$ cat config.mk
export PLATFORM = ihp-sg13g2
export DESIGN_NAME = alu_md_unit
export DESIGN_NICKNAME = d
export VERILOG_FILES = /design/src/rtl/alu_md_unit.sv
export SDC_FILE = /design/constraint.sdc
export NUM_CORES = 1
export LEC_CHECK = 0
export ABC_AREA = 1
export BUFFER_PORTS_ARGS = -buffer_cell sg13g2_buf_2
export CORE_MARGIN = 20
export CORE_UTILIZATION = 40
export DETAILED_ROUTE_END_ITERATION = 6
export GPL_TIMING_DRIVEN = 0
export RECOVER_POWER = 100
export SYNTH_ARGS = -nofsm -noshare
export SYNTH_HDL_FRONTEND = slang
export SYNTH_SLANG_ARGS = --single-unit
$ cat constraint.sdc
create_clock -name clk -period 8 [get_ports clk]
set_input_delay 0.8 -clock clk [delete_from_list [all_inputs] [get_ports clk]]
set_output_delay 0.8 -clock clk [all_outputs]
set_load 0.01 [all_outputs]
$ cat src/rtl/alu_md_unit.sv
// ALU control decode plus an iterative multiply/divide unit that owns HI/LO.
// Define ALU_MD_DIV_EN to build the restoring divider and the DIV state.
module alu_md_unit #(
  parameter int WIDTH = 32
) (
  input  logic             clk,
  input  logic             rst_n,
  input  logic [1:0]       ALUop,
  input  logic [5:0]       func,
  input  logic             en,
  input  logic [WIDTH-1:0] a,
  input  logic [WIDTH-1:0] b,
  output logic [2:0]       op,
  output logic             md_sel,
  output logic [WIDTH-1:0] md_result,
  output logic             stall,
  output logic [WIDTH-1:0] hi,
  output logic [WIDTH-1:0] lo
);

  localparam int CW = $clog2(WIDTH);
  localparam int W2 = 2 * WIDTH;

  localparam logic [5:0] F_ADD   = 6'b100000;
  localparam logic [5:0] F_SUB   = 6'b100011;
  localparam logic [5:0] F_AND   = 6'b100100;
  localparam logic [5:0] F_OR    = 6'b100101;
  localparam logic [5:0] F_SLT   = 6'b101010;
  localparam logic [5:0] F_MULT  = 6'b011000;
  localparam logic [5:0] F_MULTU = 6'b011001;
  localparam logic [5:0] F_MFHI  = 6'b010000;
  localparam logic [5:0] F_MFLO  = 6'b010010;
`ifdef ALU_MD_DIV_EN
  localparam logic [5:0] F_DIV   = 6'b011010;
  localparam logic [5:0] F_DIVU  = 6'b011011;

  typedef enum logic [1:0] {S_IDLE, S_MUL, S_DIV, S_DONE} state_t;
`else
  typedef enum logic [1:0] {S_IDLE, S_MUL, S_DONE} state_t;
`endif

  state_t           state;
  logic [CW-1:0]    cnt;
  logic [WIDTH-1:0] acc;   // partial product high half / partial remainder
  logic [WIDTH-1:0] mq;    // multiplier / dividend shifting into quotient
  logic [WIDTH-1:0] md;    // multiplicand / divisor magnitude
  logic             neg;   // product or quotient must be negated

  // ---- decode ----
  logic rtype, is_mul, is_div, is_mfhi, is_mflo, sgn;
  assign rtype   = (ALUop == 2'b10);
  assign is_mul  = rtype && (func == F_MULT || func == F_MULTU);
`ifdef ALU_MD_DIV_EN
  assign is_div  = rtype && (func == F_DIV || func == F_DIVU);
`else
  assign is_div  = 1'b0;
`endif
  assign is_mfhi = rtype && (func == F_MFHI);
  assign is_mflo = rtype && (func == F_MFLO);
  // mult and div both have func[0]=0 for the signed flavour
  assign sgn     = ~func[0];

  always_comb begin
    op = 3'b110;
    case (ALUop)
      2'b00: op = 3'b010;
      2'b01: op = 3'b110;
      2'b11: op = 3'b111;
      default: begin
        case (func)
          F_ADD:   op = 3'b010;
          F_SUB:   op = 3'b110;
          F_AND:   op = 3'b000;
          F_OR:    op = 3'b001;
          F_SLT:   op = 3'b111;
          F_MULT, F_MULTU, F_MFHI, F_MFLO: op = 3'b010;
`ifdef ALU_MD_DIV_EN
          F_DIV, F_DIVU: op = 3'b010;
`endif
          default: op = 3'b110;
        endcase
      end
    endcase
  end

  logic busy;
`ifdef ALU_MD_DIV_EN
  assign busy = (state == S_MUL) || (state == S_DIV);
`else
  assign busy = (state == S_MUL);
`endif

  assign stall     = rst_n && (busy || (state == S_IDLE && en && (is_mul || is_div)));
  assign md_sel    = en && (is_mfhi || is_mflo);
  assign md_result = is_mfhi ? hi : (is_mflo ? lo : '0);

  // ---- operand magnitudes ----
  logic [WIDTH-1:0] a_mag, b_mag;
  assign a_mag = (sgn && a[WIDTH-1]) ? (WIDTH'(0) - a) : a;
  assign b_mag = (sgn && b[WIDTH-1]) ? (WIDTH'(0) - b) : b;

  // ---- shift-add multiply step ----
  logic [WIDTH:0]   msum;
  logic [WIDTH-1:0] mul_acc_n, mul_q_n;
  logic [W2-1:0]    prod, prod_fix;
  assign msum      = {1'b0, acc} + (mq[0] ? {1'b0, md} : '0);
  assign mul_acc_n = msum[WIDTH:1];
  assign mul_q_n   = {msum[0], mq[WIDTH-1:1]};
  assign prod      = {mul_acc_n, mul_q_n};
  assign prod_fix  = neg ? (W2'(0) - prod) : prod;

`ifdef ALU_MD_DIV_EN
  logic             neg_r;  // remainder follows dividend sign
  logic             dz;     // divisor was zero
  logic [WIDTH:0]   rsh;
  logic             ge;
  logic [WIDTH-1:0] dsub, div_acc_n, div_q_n, quo_fix, rem_fix;
  // restoring step: shift remainder left, keep the subtraction if it fits
  assign rsh       = {acc, mq[WIDTH-1]};
  assign ge        = (rsh >= {1'b0, md});
  assign dsub      = rsh[WIDTH-1:0] - md;
  assign div_acc_n = ge ? dsub : rsh[WIDTH-1:0];
  assign div_q_n   = {mq[WIDTH-2:0], ge};
  assign quo_fix   = dz ? '1 : (neg ? (WIDTH'(0) - div_q_n) : div_q_n);
  assign rem_fix   = neg_r ? (WIDTH'(0) - div_acc_n) : div_acc_n;
`endif

  always_ff @(posedge clk) begin
    if (!rst_n) begin
      state <= S_IDLE;
      cnt   <= '0;
      hi    <= '0;
      lo    <= '0;
      acc   <= '0;
      mq    <= '0;
      md    <= '0;
      neg   <= 1'b0;
`ifdef ALU_MD_DIV_EN
      neg_r <= 1'b0;
      dz    <= 1'b0;
`endif
    end else begin
      case (state)
        S_IDLE: begin
          if (en && (is_mul || is_div)) begin
            acc   <= '0;
            mq    <= a_mag;
            md    <= b_mag;
            neg   <= sgn && (a[WIDTH-1] ^ b[WIDTH-1]);
            cnt   <= CW'(WIDTH - 1);
`ifdef ALU_MD_DIV_EN
            neg_r <= sgn && a[WIDTH-1];
            dz    <= (b == '0);
            state <= is_div ? S_DIV : S_MUL;
`else
            state <= S_MUL;
`endif
          end
        end
        S_MUL: begin
          acc <= mul_acc_n;
          mq  <= mul_q_n;
          cnt <= cnt - 1'b1;
          if (cnt == '0) begin
            hi    <= prod_fix[W2-1:WIDTH];
            lo    <= prod_fix[WIDTH-1:0];
            cnt   <= '0;
            state <= S_DONE;
          end
        end
`ifdef ALU_MD_DIV_EN
        S_DIV: begin
          acc <= div_acc_n;
          mq  <= div_q_n;
          cnt <= cnt - 1'b1;
          if (cnt == '0) begin
            hi    <= rem_fix;
            lo    <= quo_fix;
            cnt   <= '0;
            state <= S_DONE;
          end
        end
`endif
        // DONE lets the stalled instruction retire, so starts are ignored here
        S_DONE:  state <= S_IDLE;
        default: state <= S_IDLE;
      endcase
    end
  end

endmodule

$ cat ihp-sg13g2_excerpts/config.mk
# Some lines of ihp-sg13g2/config.mk
# A value set with ?= is a default, which the design's own settings replace.
export DONT_USE_CELLS += \
sg13g2_lgcp_1 \
sg13g2_sighold \
sg13g2_slgcp_1 \
sg13g2_dfrbp_2
export MIN_ROUTING_LAYER    ?= Metal2
export MAX_ROUTING_LAYER    ?= Metal5
$ cat ihp-sg13g2_excerpts/tech.lef
# Some lines of ihp-sg13g2/lef/sg13g2_tech.lef
LAYER Metal2
  TYPE ROUTING ;
  DIRECTION VERTICAL ;
  PITCH 0.48 ;
  WIDTH 0.20 ;
END Metal2
LAYER Metal3
  TYPE ROUTING ;
  DIRECTION HORIZONTAL ;
  PITCH 0.42 ;
  WIDTH 0.20 ;
END Metal3
LAYER Metal4
  TYPE ROUTING ;
  DIRECTION VERTICAL ;
  PITCH 0.48 ;
  WIDTH 0.20 ;
END Metal4
LAYER Metal5
  TYPE ROUTING ;
  DIRECTION HORIZONTAL ;
  PITCH 0.42 ;
  WIDTH 0.20 ;
END Metal5
# Some lines of ihp-sg13g2/lef/sg13g2_stdcell.lef
SITE CoreSite
  CLASS CORE ;
  SIZE 0.48 BY 3.78 ;
END CoreSite
$ cat ihp-sg13g2_excerpts/setRC.tcl
# Some lines of ihp-sg13g2/setRC.tcl
# kohm/um and pF/um, for estimates until the routed wires are extracted.
set_layer_rc -layer Metal2 -resistance 2.53519E-03 -capacitance 1.69121E-04
set_layer_rc -layer Metal3 -resistance 1.54329E-03 -capacitance 1.82832E-04
set_layer_rc -layer Metal4 -resistance 6.31424E-04 -capacitance 1.66454E-04
set_layer_rc -layer Metal5 -resistance 6.84051E-04 -capacitance 8.57431E-05
set_wire_rc -signal -resistance 2.07259E-03 -capacitance 1.73072E-04
set_wire_rc -clock -resistance 2.48603E-03 -capacitance 1.44812E-04
$ cat ihp-sg13g2_excerpts/cells.lib
/* An excerpt, not the whole library; the values are those that the flow read. It holds, for a
   selection of cell families, the type with the most total area after synthesis of run 1. It also
   covers part of the worst setup path after synthesis of run 1. Delay tables are given for some
   arcs of that path, cut to the rows and columns near its slews and loads. The other tables are
   samples, cut to their first index points. Everything else is left out. */
/* ihp-sg13g2/lib/sg13g2_stdcell_typ_1p20V_25C.lib */
library (sg13g2_stdcell_typ_1p20V_25C) {
  delay_model : table_lookup;
  capacitive_load_unit (1,pf);
  leakage_power_unit : "1pW";
  time_unit : "1ns";
  voltage_unit : "1V";
  nom_temperature : 25;
  nom_voltage : 1.2;
  operating_conditions (sg13g2_stdcell_typ_1p20V_25C) {
    process : 1;
    temperature : 25;
    voltage : 1.2;
  }
  power_lut_template (POWER_7x7ds1) {
    variable_1 : input_transition_time;
    variable_2 : total_output_net_capacitance;
  }
  lu_table_template (TIMING_DELAY_7x7ds1) {
    variable_1 : input_net_transition;
    variable_2 : total_output_net_capacitance;
  }
  power_lut_template (passive_POWER_7x1ds1) {
    variable_1 : input_transition_time;
  }
  cell (sg13g2_a21oi_1) {
    area : 9.072;
    cell_leakage_power : 114.477;
    pin (Y) {
      direction : "output";
      function : "!((A1*A2)+B1)";
      timing () {
        related_pin : "A1";
        timing_sense : negative_unate;
        timing_type : combinational;
        cell_rise (TIMING_DELAY_7x7ds1) {
          index_1 ("0.0186, 0.0966");
          index_2 ("0.001, 0.0234");
          values ( \
            "0.0469102, 0.178703", \
            "0.0726478, 0.211162" \
          );
        }
      }
    }
    pin (A1) {
      direction : "input";
      capacitance : 0.00301392;
      rise_capacitance : 0.00298592;
      fall_capacitance : 0.00304192;
    }
    pin (A2) {
      direction : "input";
      capacitance : 0.00304949;
      rise_capacitance : 0.00309582;
      fall_capacitance : 0.00300316;
    }
    pin (B1) {
      direction : "input";
      capacitance : 0.00287829;
      rise_capacitance : 0.0029488;
      fall_capacitance : 0.00280779;
    }
  }
  cell (sg13g2_dfrbpq_1) {
    area : 48.9888;
    cell_leakage_power : 510.516;
    pin (Q) {
      direction : "output";
      function : "IQ";
    }
    pin (CLK) {
      direction : "input";
      capacitance : 0.00276968;
      rise_capacitance : 0.00296935;
      fall_capacitance : 0.00253673;
      internal_power () {
        rise_power (passive_POWER_7x1ds1) {
          index_1 ("0.0186, 0.0966");
          values ( \
            "0.0110468, 0.0106605" \
          );
        }
      }
    }
    pin (D) {
      direction : "input";
      capacitance : 0.00141962;
      rise_capacitance : 0.00140953;
      fall_capacitance : 0.00142972;
    }
    pin (RESET_B) {
      direction : "input";
      capacitance : 0.00508666;
      rise_capacitance : 0.00509659;
      fall_capacitance : 0.00507838;
    }
    ff (IQ,IQN) {
      clear : "RESET_B'";
      clocked_on : "CLK";
      next_state : "D";
    }
  }
  cell (sg13g2_inv_1) {
    area : 5.4432;
    pin (Y) {
      direction : "output";
      function : "!(A)";
      timing () {
        related_pin : "A";
        timing_sense : negative_unate;
        timing_type : combinational;
        cell_rise (TIMING_DELAY_7x7ds1) {
          index_1 ("0.0186, 0.0966");
          index_2 ("0.001, 0.0234");
          values ( \
            "0.0205647, 0.0848969", \
            "0.0398334, 0.127379" \
          );
        }
        cell_fall (TIMING_DELAY_7x7ds1) {
          index_1 ("0.0186, 0.0966");
          index_2 ("0.001, 0.0234, 0.039");
          values ( \
            "0.0198838, 0.0721482, 0.106608", \
            "0.0396842, 0.11785, 0.155482" \
          );
        }
      }
    }
    pin (A) {
      direction : "input";
      capacitance : 0.00286745;
      rise_capacitance : 0.0029192;
      fall_capacitance : 0.00281571;
    }
  }
  cell (sg13g2_nand2_1) {
    area : 7.2576;
    cell_leakage_power : 81.2456;
    pin (Y) {
      direction : "output";
      function : "!(A*B)";
      internal_power () {
        related_pin : "B";
        rise_power (POWER_7x7ds1) {
          index_1 ("0.0186, 0.0966, 0.174");
          index_2 ("0.001, 0.0234");
          values ( \
            "0.00191815, 0.00206323", \
            "0.00176814, 0.00192937", \
            "0.00188254, 0.00186873" \
          );
        }
      }
    }
    pin (A) {
      direction : "input";
      capacitance : 0.00288593;
      rise_capacitance : 0.00292764;
      fall_capacitance : 0.00284422;
    }
    pin (B) {
      direction : "input";
      capacitance : 0.00297812;
      rise_capacitance : 0.00309603;
      fall_capacitance : 0.0028602;
    }
  }
  cell (sg13g2_nand2b_1) {
    area : 9.072;
    pin (Y) {
      direction : "output";
      function : "!(!A_N*B)";
      timing () {
        related_pin : "A_N";
        timing_sense : positive_unate;
        timing_type : combinational;
        cell_fall (TIMING_DELAY_7x7ds1) {
          index_1 ("0.0186, 0.0966");
          index_2 ("0.001, 0.0234");
          values ( \
            "0.0626503, 0.158686", \
            "0.0948581, 0.191487" \
          );
        }
      }
    }
    pin (A_N) {
      direction : "input";
      capacitance : 0.00224218;
      rise_capacitance : 0.0022721;
      fall_capacitance : 0.00221226;
    }
    pin (B) {
      direction : "input";
      capacitance : 0.00302537;
      rise_capacitance : 0.00314371;
      fall_capacitance : 0.00290704;
    }
  }
  cell (sg13g2_nor4_1) {
    area : 10.8864;
    pin (Y) {
      direction : "output";
      function : "!(A+B+C+D)";
      timing () {
        related_pin : "D";
        timing_sense : negative_unate;
        timing_type : combinational;
        cell_rise (TIMING_DELAY_7x7ds1) {
          index_1 ("0.0186, 0.0966");
          index_2 ("0.001, 0.0234");
          values ( \
            "0.0712824, 0.340684", \
            "0.0957404, 0.36616" \
          );
        }
      }
    }
    pin (A) {
      direction : "input";
      capacitance : 0.00298675;
      rise_capacitance : 0.0029524;
      fall_capacitance : 0.00302109;
    }
    pin (B) {
      direction : "input";
      capacitance : 0.003003;
      rise_capacitance : 0.00299387;
      fall_capacitance : 0.00301212;
    }
    pin (C) {
      direction : "input";
      capacitance : 0.00297233;
      rise_capacitance : 0.00298617;
      fall_capacitance : 0.00295848;
    }
    pin (D) {
      direction : "input";
      capacitance : 0.00283259;
      rise_capacitance : 0.00292446;
      fall_capacitance : 0.00274073;
    }
  }
  cell (sg13g2_o21ai_1) {
    area : 9.072;
    cell_leakage_power : 126.64;
    pin (Y) {
      direction : "output";
      function : "!((A1+A2)*B1)";
      timing () {
        related_pin : "A2";
        timing_sense : negative_unate;
        timing_type : combinational;
        cell_rise (TIMING_DELAY_7x7ds1) {
          index_1 ("0.0186, 0.0966");
          index_2 ("0.001, 0.0234, 0.039");
          values ( \
            "0.0584838, 0.216364, 0.323736", \
            "0.0878974, 0.251992, 0.359716" \
          );
        }
      }
    }
    pin (A1) {
      direction : "input";
      capacitance : 0.00337155;
      rise_capacitance : 0.00346418;
      fall_capacitance : 0.00327892;
    }
    pin (A2) {
      direction : "input";
      capacitance : 0.0033406;
      rise_capacitance : 0.00352754;
      fall_capacitance : 0.00315366;
    }
    pin (B1) {
      direction : "input";
      capacitance : 0.00320963;
      rise_capacitance : 0.00329962;
      fall_capacitance : 0.00311964;
    }
  }
  cell (sg13g2_xnor2_1) {
    area : 14.5152;
    cell_leakage_power : 194.767;
    pin (Y) {
      direction : "output";
      function : "!(A^B)";
    }
    pin (A) {
      direction : "input";
      capacitance : 0.00562179;
      rise_capacitance : 0.00565498;
      fall_capacitance : 0.0055886;
    }
    pin (B) {
      direction : "input";
      capacitance : 0.00508831;
      rise_capacitance : 0.00510961;
      fall_capacitance : 0.00506701;
    }
  }
}
# Use of the excerpt's cells after synthesis of run 1
[synth_cell_usage]
columns = ["cell", "count", "total_area_um2"]
rows = [
  ["dfrbpq_1", 168, 8230.1],
  ["nand2_1", 224, 1625.7],
  ["a21oi_1", 150, 1360.8],
  ["xnor2_1", 94, 1364.4],
  ["o21ai_1", 138, 1251.9],
  ["inv_1", 184, 1001.5],
  ["nand2b_1", 24, 217.7],
  ["nor4_1", 7, 76.2],
  ["other types (25)", 524, 5001.6],
  ["total", 1513, 20130.1],
]

# Cell delays on the worst setup path before layout of run 1
# Ideal clock, no wire load.
[synth_path_start]
kind = "input-to-reg"
input_arrival_ns = 0.8000
[synth_path_arcs]
columns = ["cell", "pins", "edge_in_out", "input_transition_ns", "load_cap_pF", "arc_delay_ns"]
rows = [
  ["inv_1", "A to Y", "fall to rise", 0.0000, 0.0088, 0.0363],
  ["nand3_1", "C to Y", "rise to fall", 0.0398, 0.0051, 0.0889],
  ["nand2b_1", "A_N to Y", "fall to fall", 0.0713, 0.0084, 0.1164],
  ["nor4_1", "D to Y", "fall to rise", 0.0640, 0.0091, 0.1826],
  ["nand3b_1", "B to Y", "rise to fall", 0.2138, 0.0057, 0.1389],
  ["nor2_1", "B to Y", "fall to rise", 0.0962, 0.0059, 0.0899],
  ["inv_1", "A to Y", "rise to fall", 0.0802, 0.0060, 0.0517],
  ["nor3_1", "C to Y", "fall to rise", 0.0362, 0.0061, 0.1069],
  ["nand2b_1", "B to Y", "rise to fall", 0.1174, 0.0057, 0.0883],
  ["nor2_1", "B to Y", "fall to rise", 0.0570, 0.0059, 0.0771],
  ["inv_1", "A to Y", "rise to fall", 0.0735, 0.0028, 0.0396],
  ["nor2_1", "B to Y", "fall to rise", 0.0260, 0.0059, 0.0669],
  ["[4 not listed]", "n/a", "n/a", "n/a", "n/a", "n/a"],
  ["inv_1", "A to Y", "rise to fall", 0.0788, 0.0028, 0.0411],
  ["nor2_1", "B to Y", "fall to rise", 0.0270, 0.0059, 0.0672],
  ["inv_1", "A to Y", "rise to fall", 0.0682, 0.0060, 0.0478],
  ["nor3_1", "C to Y", "fall to rise", 0.0340, 0.0061, 0.1062],
  ["nand2b_1", "B to Y", "rise to fall", 0.1171, 0.0057, 0.0882],
  ["nor2_1", "B to Y", "fall to rise", 0.0570, 0.0061, 0.0785],
  ["nand2b_1", "B to Y", "rise to fall", 0.0752, 0.0057, 0.0764],
  ["nor2_1", "B to Y", "fall to rise", 0.0525, 0.0091, 0.0950],
  ["nand3b_1", "B to Y", "rise to fall", 0.0970, 0.0060, 0.1135],
  ["o21ai_1", "A2 to Y", "fall to rise", 0.0832, 0.0029, 0.0968],
  ["nand3_1", "A to Y", "rise to fall", 0.0748, 0.0030, 0.0755],
  ["a21oi_1", "A1 to Y", "fall to rise", 0.0597, 0.0014, 0.0629],
]
[synth_path_end]
t_arrival_ns = 3.2258
required_ns = 7.8738
path_slack_ns = 4.6481

==> impl_metrics.tcl, run 1 <==
set metrics [dict create \
    status "finished, violations left" \
    failed_checks "fanout limit" \
    grt_pass1_vias 11339 \
    hold_class "register to register" \
    dpl.hpwl_mm 48.43 \
    netlist_instances 1513 \
    nWellTaps 0 \
    slew_viol_final 0 \
    combinationalPowerShare 0.039 \
    utilization 0.5038 \
    postCtsHoldBufs 0 \
    p_clk_frac 0.422 \
    path_max_fanout 5 \
    wire_per_inst_um 28.94 \
    cts_setup_buffers 0 \
    clk_latency_ps 380 \
    setup_viol 0 \
    synth_flop_cell "dfrbpq_1" \
    nets 2059 \
    drv_fanout 1 \
    crit_top_cell "nor3_1" \
    finalSetupTns_ps 0 \
    path_class "register to register" \
    required_ps 8260 \
    gp_congestion 0.5093 \
    grt_max_degree 17 \
    drt_iter0_markers 692 \
    crit_arrival_ps 5280 \
    synth_compound_area_frac 0.1993 \
    rsz0062_at_grt "false" \
    max-cap-violations 0 \
    cts_root_buffer "buf_8" \
    final-seq-area_um2 8230 \
    route.detailed.drc 0 \
    start_util 0.4097 \
    synth_area_um2 20130 \
    syn2layout_area_growth_pct 22.96 \
    p_int_uw 1763 \
    rr_endpoint "hi[31]" \
    diodes 0 \
    whs_path_depth 2 \
    drive_gt1_frac 0.06683 \
    end_kind "register" \
    worst_pin_slew_ps 385.0 \
    grtUsageTotal 0.1077 \
    synth_cell_type_count 33 \
    dr.pass1.iters 5 \
    io_buffers 174 \
    fp-row-count 58 \
    dieHeight_um 264.4 \
    ant_nets 0 \
    seq_area_frac_synth 0.4088 \
    syn_area_per_cell_um2 13.31 \
    cts_tree "done" \
    via_per_inst 5.881 \
    multi_input_area_um2 10130 \
    max_stage_delay_ps 390 \
    cts.clk_slew.worst_paths_ps 30 \
    yosys_register_bits 168 \
    ys_warn_count 1 \
    reg2reg_depth 28 \
    grt_remaining_overflow 0 \
    grt_pass1_wl_mm 84.65 \
    antenna_found_initial 0 \
    synth_mux_area_frac 0 \
    p_per_area_nw_per_um2 85.39 \
    switchingPower_uw 349.9 \
    clock_skew_ps 9.793 \
    total_leakage_power_uw 1.617 \
    finalHoldViolCount 0 \
    vias 11704 \
    nFillCells 3001 \
    max_freq_ghz 0.1990 \
    max_slew_margin 0.8464 \
    crit_slowest_cell "nor3_1" \
    synth_xor_area_frac 0.09158 \
    start_kind "register" \
    holdPathEnd "acc[10]" \
    critPathTopFamily "simple AND/OR/NAND/NOR gates" \
    chipWidth_um 264.4 \
    hold_start "acc[10]" \
    rr_startpoint "mq[2]" \
    post_cts_resized 0 \
    synth_comb_area_leader "simple AND/OR/NAND/NOR gates" \
    power_frac_seq 0.539 \
    period_minus_slack_ps 5025 \
    num_io_pins 176 \
    rrSetupSlack_ps 2970 \
    irDropWorstVdd_v 0.002762 \
    synthSimpleGateAreaFrac 0.2165 \
    routed_wl_mm 57.60 \
    cts_sinks 168 \
    core_area_um2 49140 \
    cts_made_buffers 49 \
    p_sw_frac 0.1655 \
    dieArea_um2 69880 \
    cts-htree-levels 5 \
    layout_worst_path_cycle_share 0.6282 \
    clk_path_buf_depth 3 \
    critPathBufInv 0 \
]
-- power by group through the flow --
stage | sequential (µW) | clock (µW) | combinational, µW
floorplan | 1150 | 0 | 44.8
global placement | 1150 | 0 | 75.5
detailed placement | 1150 | 0 | 81.4
CTS | 1140 | 889 | 81.8
global route | 1140 | 929 | 91.8
finish | 1140 | 892 | 82.8
-- state kept, by name, indices dropped and copies added, names as in the netlist --
register  cells
acc          32
hi           32
lo           32
md           32
mq           32
cnt           5
state         2
neg           1
-- how the worst max path moves through the flow --
stage,from,to,slack [ps],cells after the start
finish,mq[2],hi[31],2970,28
global route,mq[2],hi[31],2330,28
CTS,mq[1],hi[31],4030,28
detailed placement,b[0],md[31],3890,29
global placement,b[0],md[31],3960,29
floorplan,b[2],md[31],4650,28
-- layer usage --
layer	vias to the layer above	wire length [µm]	share of wire	GRT usage
Metal1	5927	-	-	-
Metal5	-	282	0.0049	0.0006938
Metal4	17	2961	0.051	0.002548
Metal2	5347	28590	0.50	0.2595
Metal3	413	25770	0.45	0.1765
-- layout by cell type, fill, tap and decap left out, drive strengths merged --
cell type	count
nand3	35
dfrbpq	168
a221oi	5
nand4	9
a21oi	150
nor2b	20
and3	8
tiehi	168
and2	6
or2	1
o21ai	138
buf	385
inv	196
nor2	143
nor3	35
nand3b	10
xnor2	94
nand2	231
xor2	33
nand2b	27
nor4	7
a21o	7
a22oi	114
-- metrics by stage --
stage | hold slack (ps) | instance area, µm² | instances | total power, µW | setup WS [ps]
global route | 322.9 | 24760 | 1990 | 2160 | 2329
floorplan | 276.7 | 21350 | 1680 | 1194 | 4648
detailed placement | 291.3 | 23500 | 1933 | 1231 | 3890
CTS | 306.6 | 25050 | 1990 | 2110 | 4028
finish | 305.9 | 24760 | 1990 | 2114 | 2975
global placement | 290.1 | 22920 | 1854 | 1225 | 3962
-- Yosys cell counts (6+ instances only) --
cell type | count | area [µm²]
a21oi_1 | 150 | 1361
and3_1 | 8 | 101.6
xnor2_1 | 94 | 1364
nand2b_1 | 24 | 217.7
nor3_1 | 29 | 263.1
nor3_2 | 6 | 97.98
nand2_2 | 7 | 76.20
inv_1 | 184 | 1002
nand4_1 | 9 | 97.98
nand2_1 | 224 | 1626
xor2_1 | 33 | 479.0
nor2_1 | 138 | 1002
nand3_1 | 35 | 317.5
dfrbpq_1 | 168 | 8230
nand3b_1 | 10 | 127.0
a21o_1 | 7 | 88.91
a22oi_1 | 114 | 1237
nor4_1 | 7 | 76.20
o21ai_1 | 138 | 1252
nor2b_1 | 17 | 154.2
buf_1 | 81 | 587.9
-- area by class of cell --
class                      count  share of cell area
sequential                   168              0.3324
tie                          168             0.04925
buffer                        83             0.02499
inverter                     188             0.04221
clock buffer                  49             0.06075
multi-input combinational   1073              0.4091
timing repair buffer         253             0.07952
clock inverter                 8            0.001759
-- tightest hold or removal path, cell delays in order (launching register included) --
cell and delay, ps:
dfrbpq_1 180, nand2_1 40, a21oi_1 60
-- cell families (layout without fill, tap and decap cells) --
kind of cell    count (synthesis)  after routing
xor+xnor                      127            127
buf+inv                       271            581
simple gates                  532            532
other cells                     1            168
compound gates                414            414
flops                         168            168
No activity file was read; power rests on OpenSTA's default activity.
==> run 2, diff against run 1 <==
ABC_AREA = 0   (was 1)
clock period = 5 ns   (was 8 ns; I/O delays follow)
==> run 2 against run 1 <==
The flow still finishes with violations (fanout limit); cell count is 26% higher; synthesized cell count is 32% higher; count of clock-buffer cells in the layout stayed put; routed wire length is 31% higher; clock power is 61% higher; clock skew is 5.3 ps higher; via count is 30% higher; die area is 22% higher; combinational power is 80% higher; global-route usage is 0.67 points higher; hold slack better by 4.6 ps; critical path type unchanged.
==> impl_metrics.tcl, run 2 <==
set metrics [dict create \
    fp-row-count 66 \
    dieArea_um2 85380 \
    cts_tree "done" \
    ys_top_cells_by_area "dfrbpq_1 (32%), xnor2_1 (7.3%), a21oi_1 (6.8%)" \
    fin_area_um2 30140 \
    final_cell_mix "buf_1 (428), nand2_1 (230), nor2_1 (229)" \
    worst_pin_slew_ps 401.5 \
    rsz0062_at_grt "false" \
    layout_worst_path_cycle_share 0.9186 \
    finalHoldViolCount 0 \
    num_io_pins 176 \
    period_minus_slack_ps 4593 \
    slew_viol_final 0 \
    grt_pass1_vias 14820 \
    drv_fanout 1 \
    crit_arrival_ps 4830 \
    ys_warn_count 1 \
    required_ps 5240 \
    grt_remaining_overflow 0 \
    netlist_instances 2000 \
    cts_sinks 168 \
    vias 15258 \
    drive_gt1_frac 0.06797 \
    synth_flop_cell "dfrbpq_1" \
    hold_class "register to register" \
    ant_nets 0 \
    dr.pass1.iters 4 \
    max-cap-violations 0 \
    grtUsageTotal 0.1144 \
    synth_mux_area_frac 0.001426 \
    seq_area_frac_synth 0.3235 \
    synth_compound_area_frac 0.1685 \
    synth_xor_area_frac 0.1021 \
    synth_common_cells "nand2_1 (230), nor2_1 (226), buf_1 (199)" \
    max_freq_ghz 0.2177 \
    dpl.hpwl_mm 62.54 \
    wire_per_inst_um 30.21 \
    startpoint "mq[0]" \
    yosys_register_bits 168 \
    io_buffers 163 \
    synth_top_cell_by_area "dfrbpq_1" \
    hold_start "md[4]" \
    dp.cells 2444 \
    route.detailed.drc 0 \
    place_area_um2 28960 \
    switchingPower_uw 586.9 \
    p_int_uw 2825 \
    diodes 0 \
    pre_cts_slack_ps 205.5 \
    cts_made_buffers 49 \
    start_util 0.4047 \
    grt_max_degree 17 \
    final_common_cell "buf_1" \
    finalSetupTns_ps 0 \
    chipWidth_um 292.2 \
    p_per_area_nw_per_um2 113.3 \
    clk_latency_ps 380 \
    postCtsHoldBufs 0 \
    synth_comb_area_leader "simple AND/OR/NAND/NOR gates" \
    timing.final.ws_setup_ps 407.1 \
    synthSimpleGateAreaFrac 0.3001 \
    p_sw_frac 0.1719 \
    status "finished, violations left" \
    path_class "register to register" \
    cts.clk_slew.worst_paths_ps 30 \
    netlist.area_leader.share 0.3235 \
    routed_wl_mm 75.57 \
    fin_cells 2501 \
    irDropWorstVdd_v 0.003812 \
    total_leakage_power_uw 2.141 \
    synth_cell_type_count 38 \
    path_max_fanout 8 \
    rr_startpoint "mq[0]" \
    syn_area_per_cell_um2 12.72 \
    setup_viol 0 \
    cts_root_buffer "buf_8" \
    utilization 0.4793 \
    failed_checks "fanout limit" \
    drt_iter0_markers 898 \
    clock_skew_ps 15.05 \
    power_frac_seq 0.533 \
    gp_congestion 0.5564 \
    end_kind "register" \
    nWellTaps 0 \
    nets 2570 \
    grt_pass1_wl_mm 110.5 \
    combinationalPowerShare 0.044 \
    via_per_inst 6.101 \
    syn2layout_area_growth_pct 18.45 \
    cts-htree-levels 5 \
    max_slew_margin 0.8399 \
    start_kind "register" \
    core_area_um2 62870 \
    dieHeight_um 292.2 \
    clk_path_buf_depth 3 \
    p_clk_frac 0.423 \
    yosysMostFrequentCell "nand2_1" \
    antenna_found_initial 0 \
    synth_area_um2 25440 \
]
run 2: through the flow:
stage          power [µW]  hold WS (ps)
6_report             3414         310.5
5_1_grt              3491         333.4
4_1_cts              3415         317.1
3_5_place_dp         1985         303.2
3_3_place_gp         1973         298.2
2_1_floorplan        1922         282.2
run 2: power by group through the flow:
stage | clock network, µW | registers (µW) | logic, µW
floorplan | 0 | 1840 | 83.7
global placement | 0 | 1840 | 135
detailed placement | 0 | 1840 | 147
CTS | 1450 | 1820 | 148
global route | 1510 | 1820 | 166
finish | 1440 | 1820 | 149
run 2: layout make-up:
class	count	area, µm²
plain buffers	262	2165
clock buffers	49	1504
clock inverters	8	43.55
fillers	3999	32730
inverters	70	382.8
multi-input cells	1499	14470
flip-flops and latches	168	8230
tie cells	168	1219
repair buffers	277	2125
run 2: kinds of logic after synthesis:
group	Yosys count
buffers and inverters	332
XOR/XNOR	179
other	1
flip-flops	168
AND/OR/NAND/NOR	878
multiplexers	2
AO/OA/AOI/OAI	440
run 2: final timing paths:
kind | depth (start not counted) | endpoint | slack [ps]
hold / removal | 2 | md[4] | 310
setup / recovery | 27 | hi[31] | 410
hold reg to reg | 2 | md[4] | 310
setup reg to reg | 27 | hi[31] | 410
run 2: timing repair:
action | CTS | global route
endpoints found under the hold margin | 0 | 0
setup endpoints to repair | 0 | 2
setup buffers | 0 | 0
resized for setup | 0 | 2
run 2: critical path, cell delays in order, from the launching register on:
cell	delay (ps)
dfrbpq_1	200
buf_4	140
buf_8	90
buf_1	210
buf_8	140
buf_1	190
buf_4	170
buf_2	170
buf_4	150
buf_2	160
buf_4	140
buf_1	200
buf_4	170
buf_1	200
buf_1	150
buf_1	220
buf_1	150
buf_1	180
buf_2	170
buf_1	190
nand2_1	100
xor2_1	120
nor4_1	180
a21oi_1	150
nor2_1	160
a21oi_2	80
or3_1	130
a221oi_1	140
run 2: metal layers:
metal	part of all wire	track usage	vias up	routed length [µm]
Metal5	0.0013	0	-	102
Metal4	0.058	0.009243	12	4382
Metal3	0.45	0.1861	604	34070
Metal2	0.49	0.2717	7012	37010
Metal1	-	-	7630	-
==> run 3, diff against run 2 <==
==> constraint.sdc (replaced) <==
create_clock -name clk -period 5.4 [get_ports clk]
set_input_delay 1.08 -clock clk [delete_from_list [all_inputs] [get_ports clk]]
set_output_delay 1.08 -clock clk [all_outputs]
set_load 0.01 [all_outputs]
==> run 3 against run 2 <==
The run still ends with fanout limit unresolved; global-route usage unchanged; largest cell class unchanged; register-to-register slack better by 120 ps; die area did not move.
==> impl_metrics.tcl, run 3 (synthesis gave the netlist of run 2 again) <==
set metrics [dict create \
    start_kind "register" \
    required_ps 5640 \
    final_common_cell "buf_1" \
    rsz0062_at_grt "false" \
    total_leakage_power_uw 2.141 \
    num_io_pins 176 \
    finalHoldViolCount 0 \
    post_cts_resized 0 \
    dr.pass1.iters 5 \
    switchingPower_uw 541.0 \
    dieArea_um2 85380 \
    hold_class "register to register" \
    fp-row-count 66 \
    finalSetupTns_ps 0 \
    syn2layout_area_growth_pct 18.39 \
    cts_sinks 168 \
    irDropWorstVdd_v 0.003522 \
    postCtsHoldBufs 0 \
    worst_pin_slew_ps 393.0 \
    core_area_um2 62870 \
    p_sw_frac 0.1712 \
    failed_checks "fanout limit" \
    layout_worst_path_cycle_share 0.9015 \
    max_slew_margin 0.8433 \
    clk_latency_ps 380 \
    nWellTaps 0 \
    pre_cts_slack_ps 605.5 \
    dpl.hpwl_mm 62.54 \
    drt_iter0_markers 901 \
    drv_fanout 1 \
    p_clk_frac 0.423 \
    cts_tree "done" \
    crit_top_cell "buf_1" \
    diodes 0 \
    cts_made_buffers 49 \
    p_per_area_nw_per_um2 104.9 \
    cts_setup_buffers 0 \
    timing.final.ws_setup_ps 531.6 \
    grt_pass1_wl_mm 110.5 \
    period_minus_slack_ps 4868 \
    dieHeight_um 292.2 \
    clock_skew_ps 14.39 \
    end_kind "register" \
    cts_root_buffer "buf_8" \
    clk_path_buf_depth 3 \
    crit_slowest_cell "buf_1" \
    ant_nets 0 \
    max_stage_delay_ps 260 \
    grt_remaining_overflow 0 \
    path_class "register to register" \
    grt_pass1_vias 14820 \
    start_util 0.4047 \
    p_int_uw 2616 \
    nets 2570 \
    antenna_found_initial 0 \
    grtUsageTotal 0.1144 \
    io_buffers 163 \
    max-cap-violations 0 \
    max_freq_ghz 0.2054 \
    drive_gt1_frac 0.06637 \
    path_max_fanout 8 \
    crit_arrival_ps 5110 \
    gp_congestion 0.5564 \
    routed_wl_mm 75.45 \
    combinationalPowerShare 0.044 \
    status "finished, violations left" \
    final_cell_mix "buf_1 (435), nand2_1 (230), nor2_1 (229)" \
    power_frac_seq 0.534 \
    via_per_inst 6.124 \
    cts.clk_slew.worst_paths_ps 30 \
    grt_max_degree 17 \
    slew_viol_final 0 \
    chipWidth_um 292.2 \
    route.detailed.drc 0 \
    cts-htree-levels 5 \
    wire_per_inst_um 30.17 \
    setup_viol 0 \
    vias 15315 \
]
## run 3: layout make-up
cell class / count / area, µm²
tie: 168 / 1219
sequential: 168 / 8230
clock buffer: 49 / 1504
clock inverter: 8 / 43.55
multi-input combinational: 1499 / 14480
timing repair buffer: 277 / 2119
inverter: 70 / 382.8
buffer: 262 / 2143
fill: 4001 / 32750
## run 3: final timing paths
kind / start / end / slack, ps / cells after the start
max: mq[0] / hi[31] / 530 / 27
min: md[4] / md[4] / 310 / 2
max reg2reg: mq[0] / hi[31] / 530 / 27
min reg2reg: md[4] / md[4] / 310 / 2
## run 3: routing by layer
metal / GRT usage / wire length [µm] / vias to the layer above
Metal5: 0 / 79 / -
Metal3: 0.1861 / 34130 / 663
Metal1: - / - / 7624
Metal2: 0.2717 / 36130 / 7017
Metal4: 0.009243 / 5113 / 11
## run 3: power groups by stage
stage / Clock, µW / Combinational [µW] / Sequential, µW
after floorplan: 0 / 77.5 / 1700
after global placement: 0 / 125 / 1700
after detailed placement: 0 / 136 / 1700
after CTS: 1340 / 137 / 1690
after global routing: 1390 / 153 / 1690
final: 1330 / 138 / 1690
## run 3: through the flow
step	power (µW)	std cells	hold slack, ps	instance area, µm²	util
after floorplan	1779	2167	282.2	26650	-
after global placement	1827	2330	298.2	28130	0.4475
after detailed placement	1838	2444	303.2	28960	0.4606
after CTS	3162	2501	317.1	30510	0.4853
after global routing	3233	2501	336.7	30120	0.4791
final	3159	2501	312.0	30120	0.4791
## run 3: critical path, delay by kind of cell, from the launching register on
| kind | cells | cell delay (ps) |
|---|---|---|
| compound gates | 3 | 370 |
| xor+xnor | 1 | 120 |
| buf+inv | 19 | 3450 |
| flops | 1 | 200 |
| simple gates | 4 | 570 |
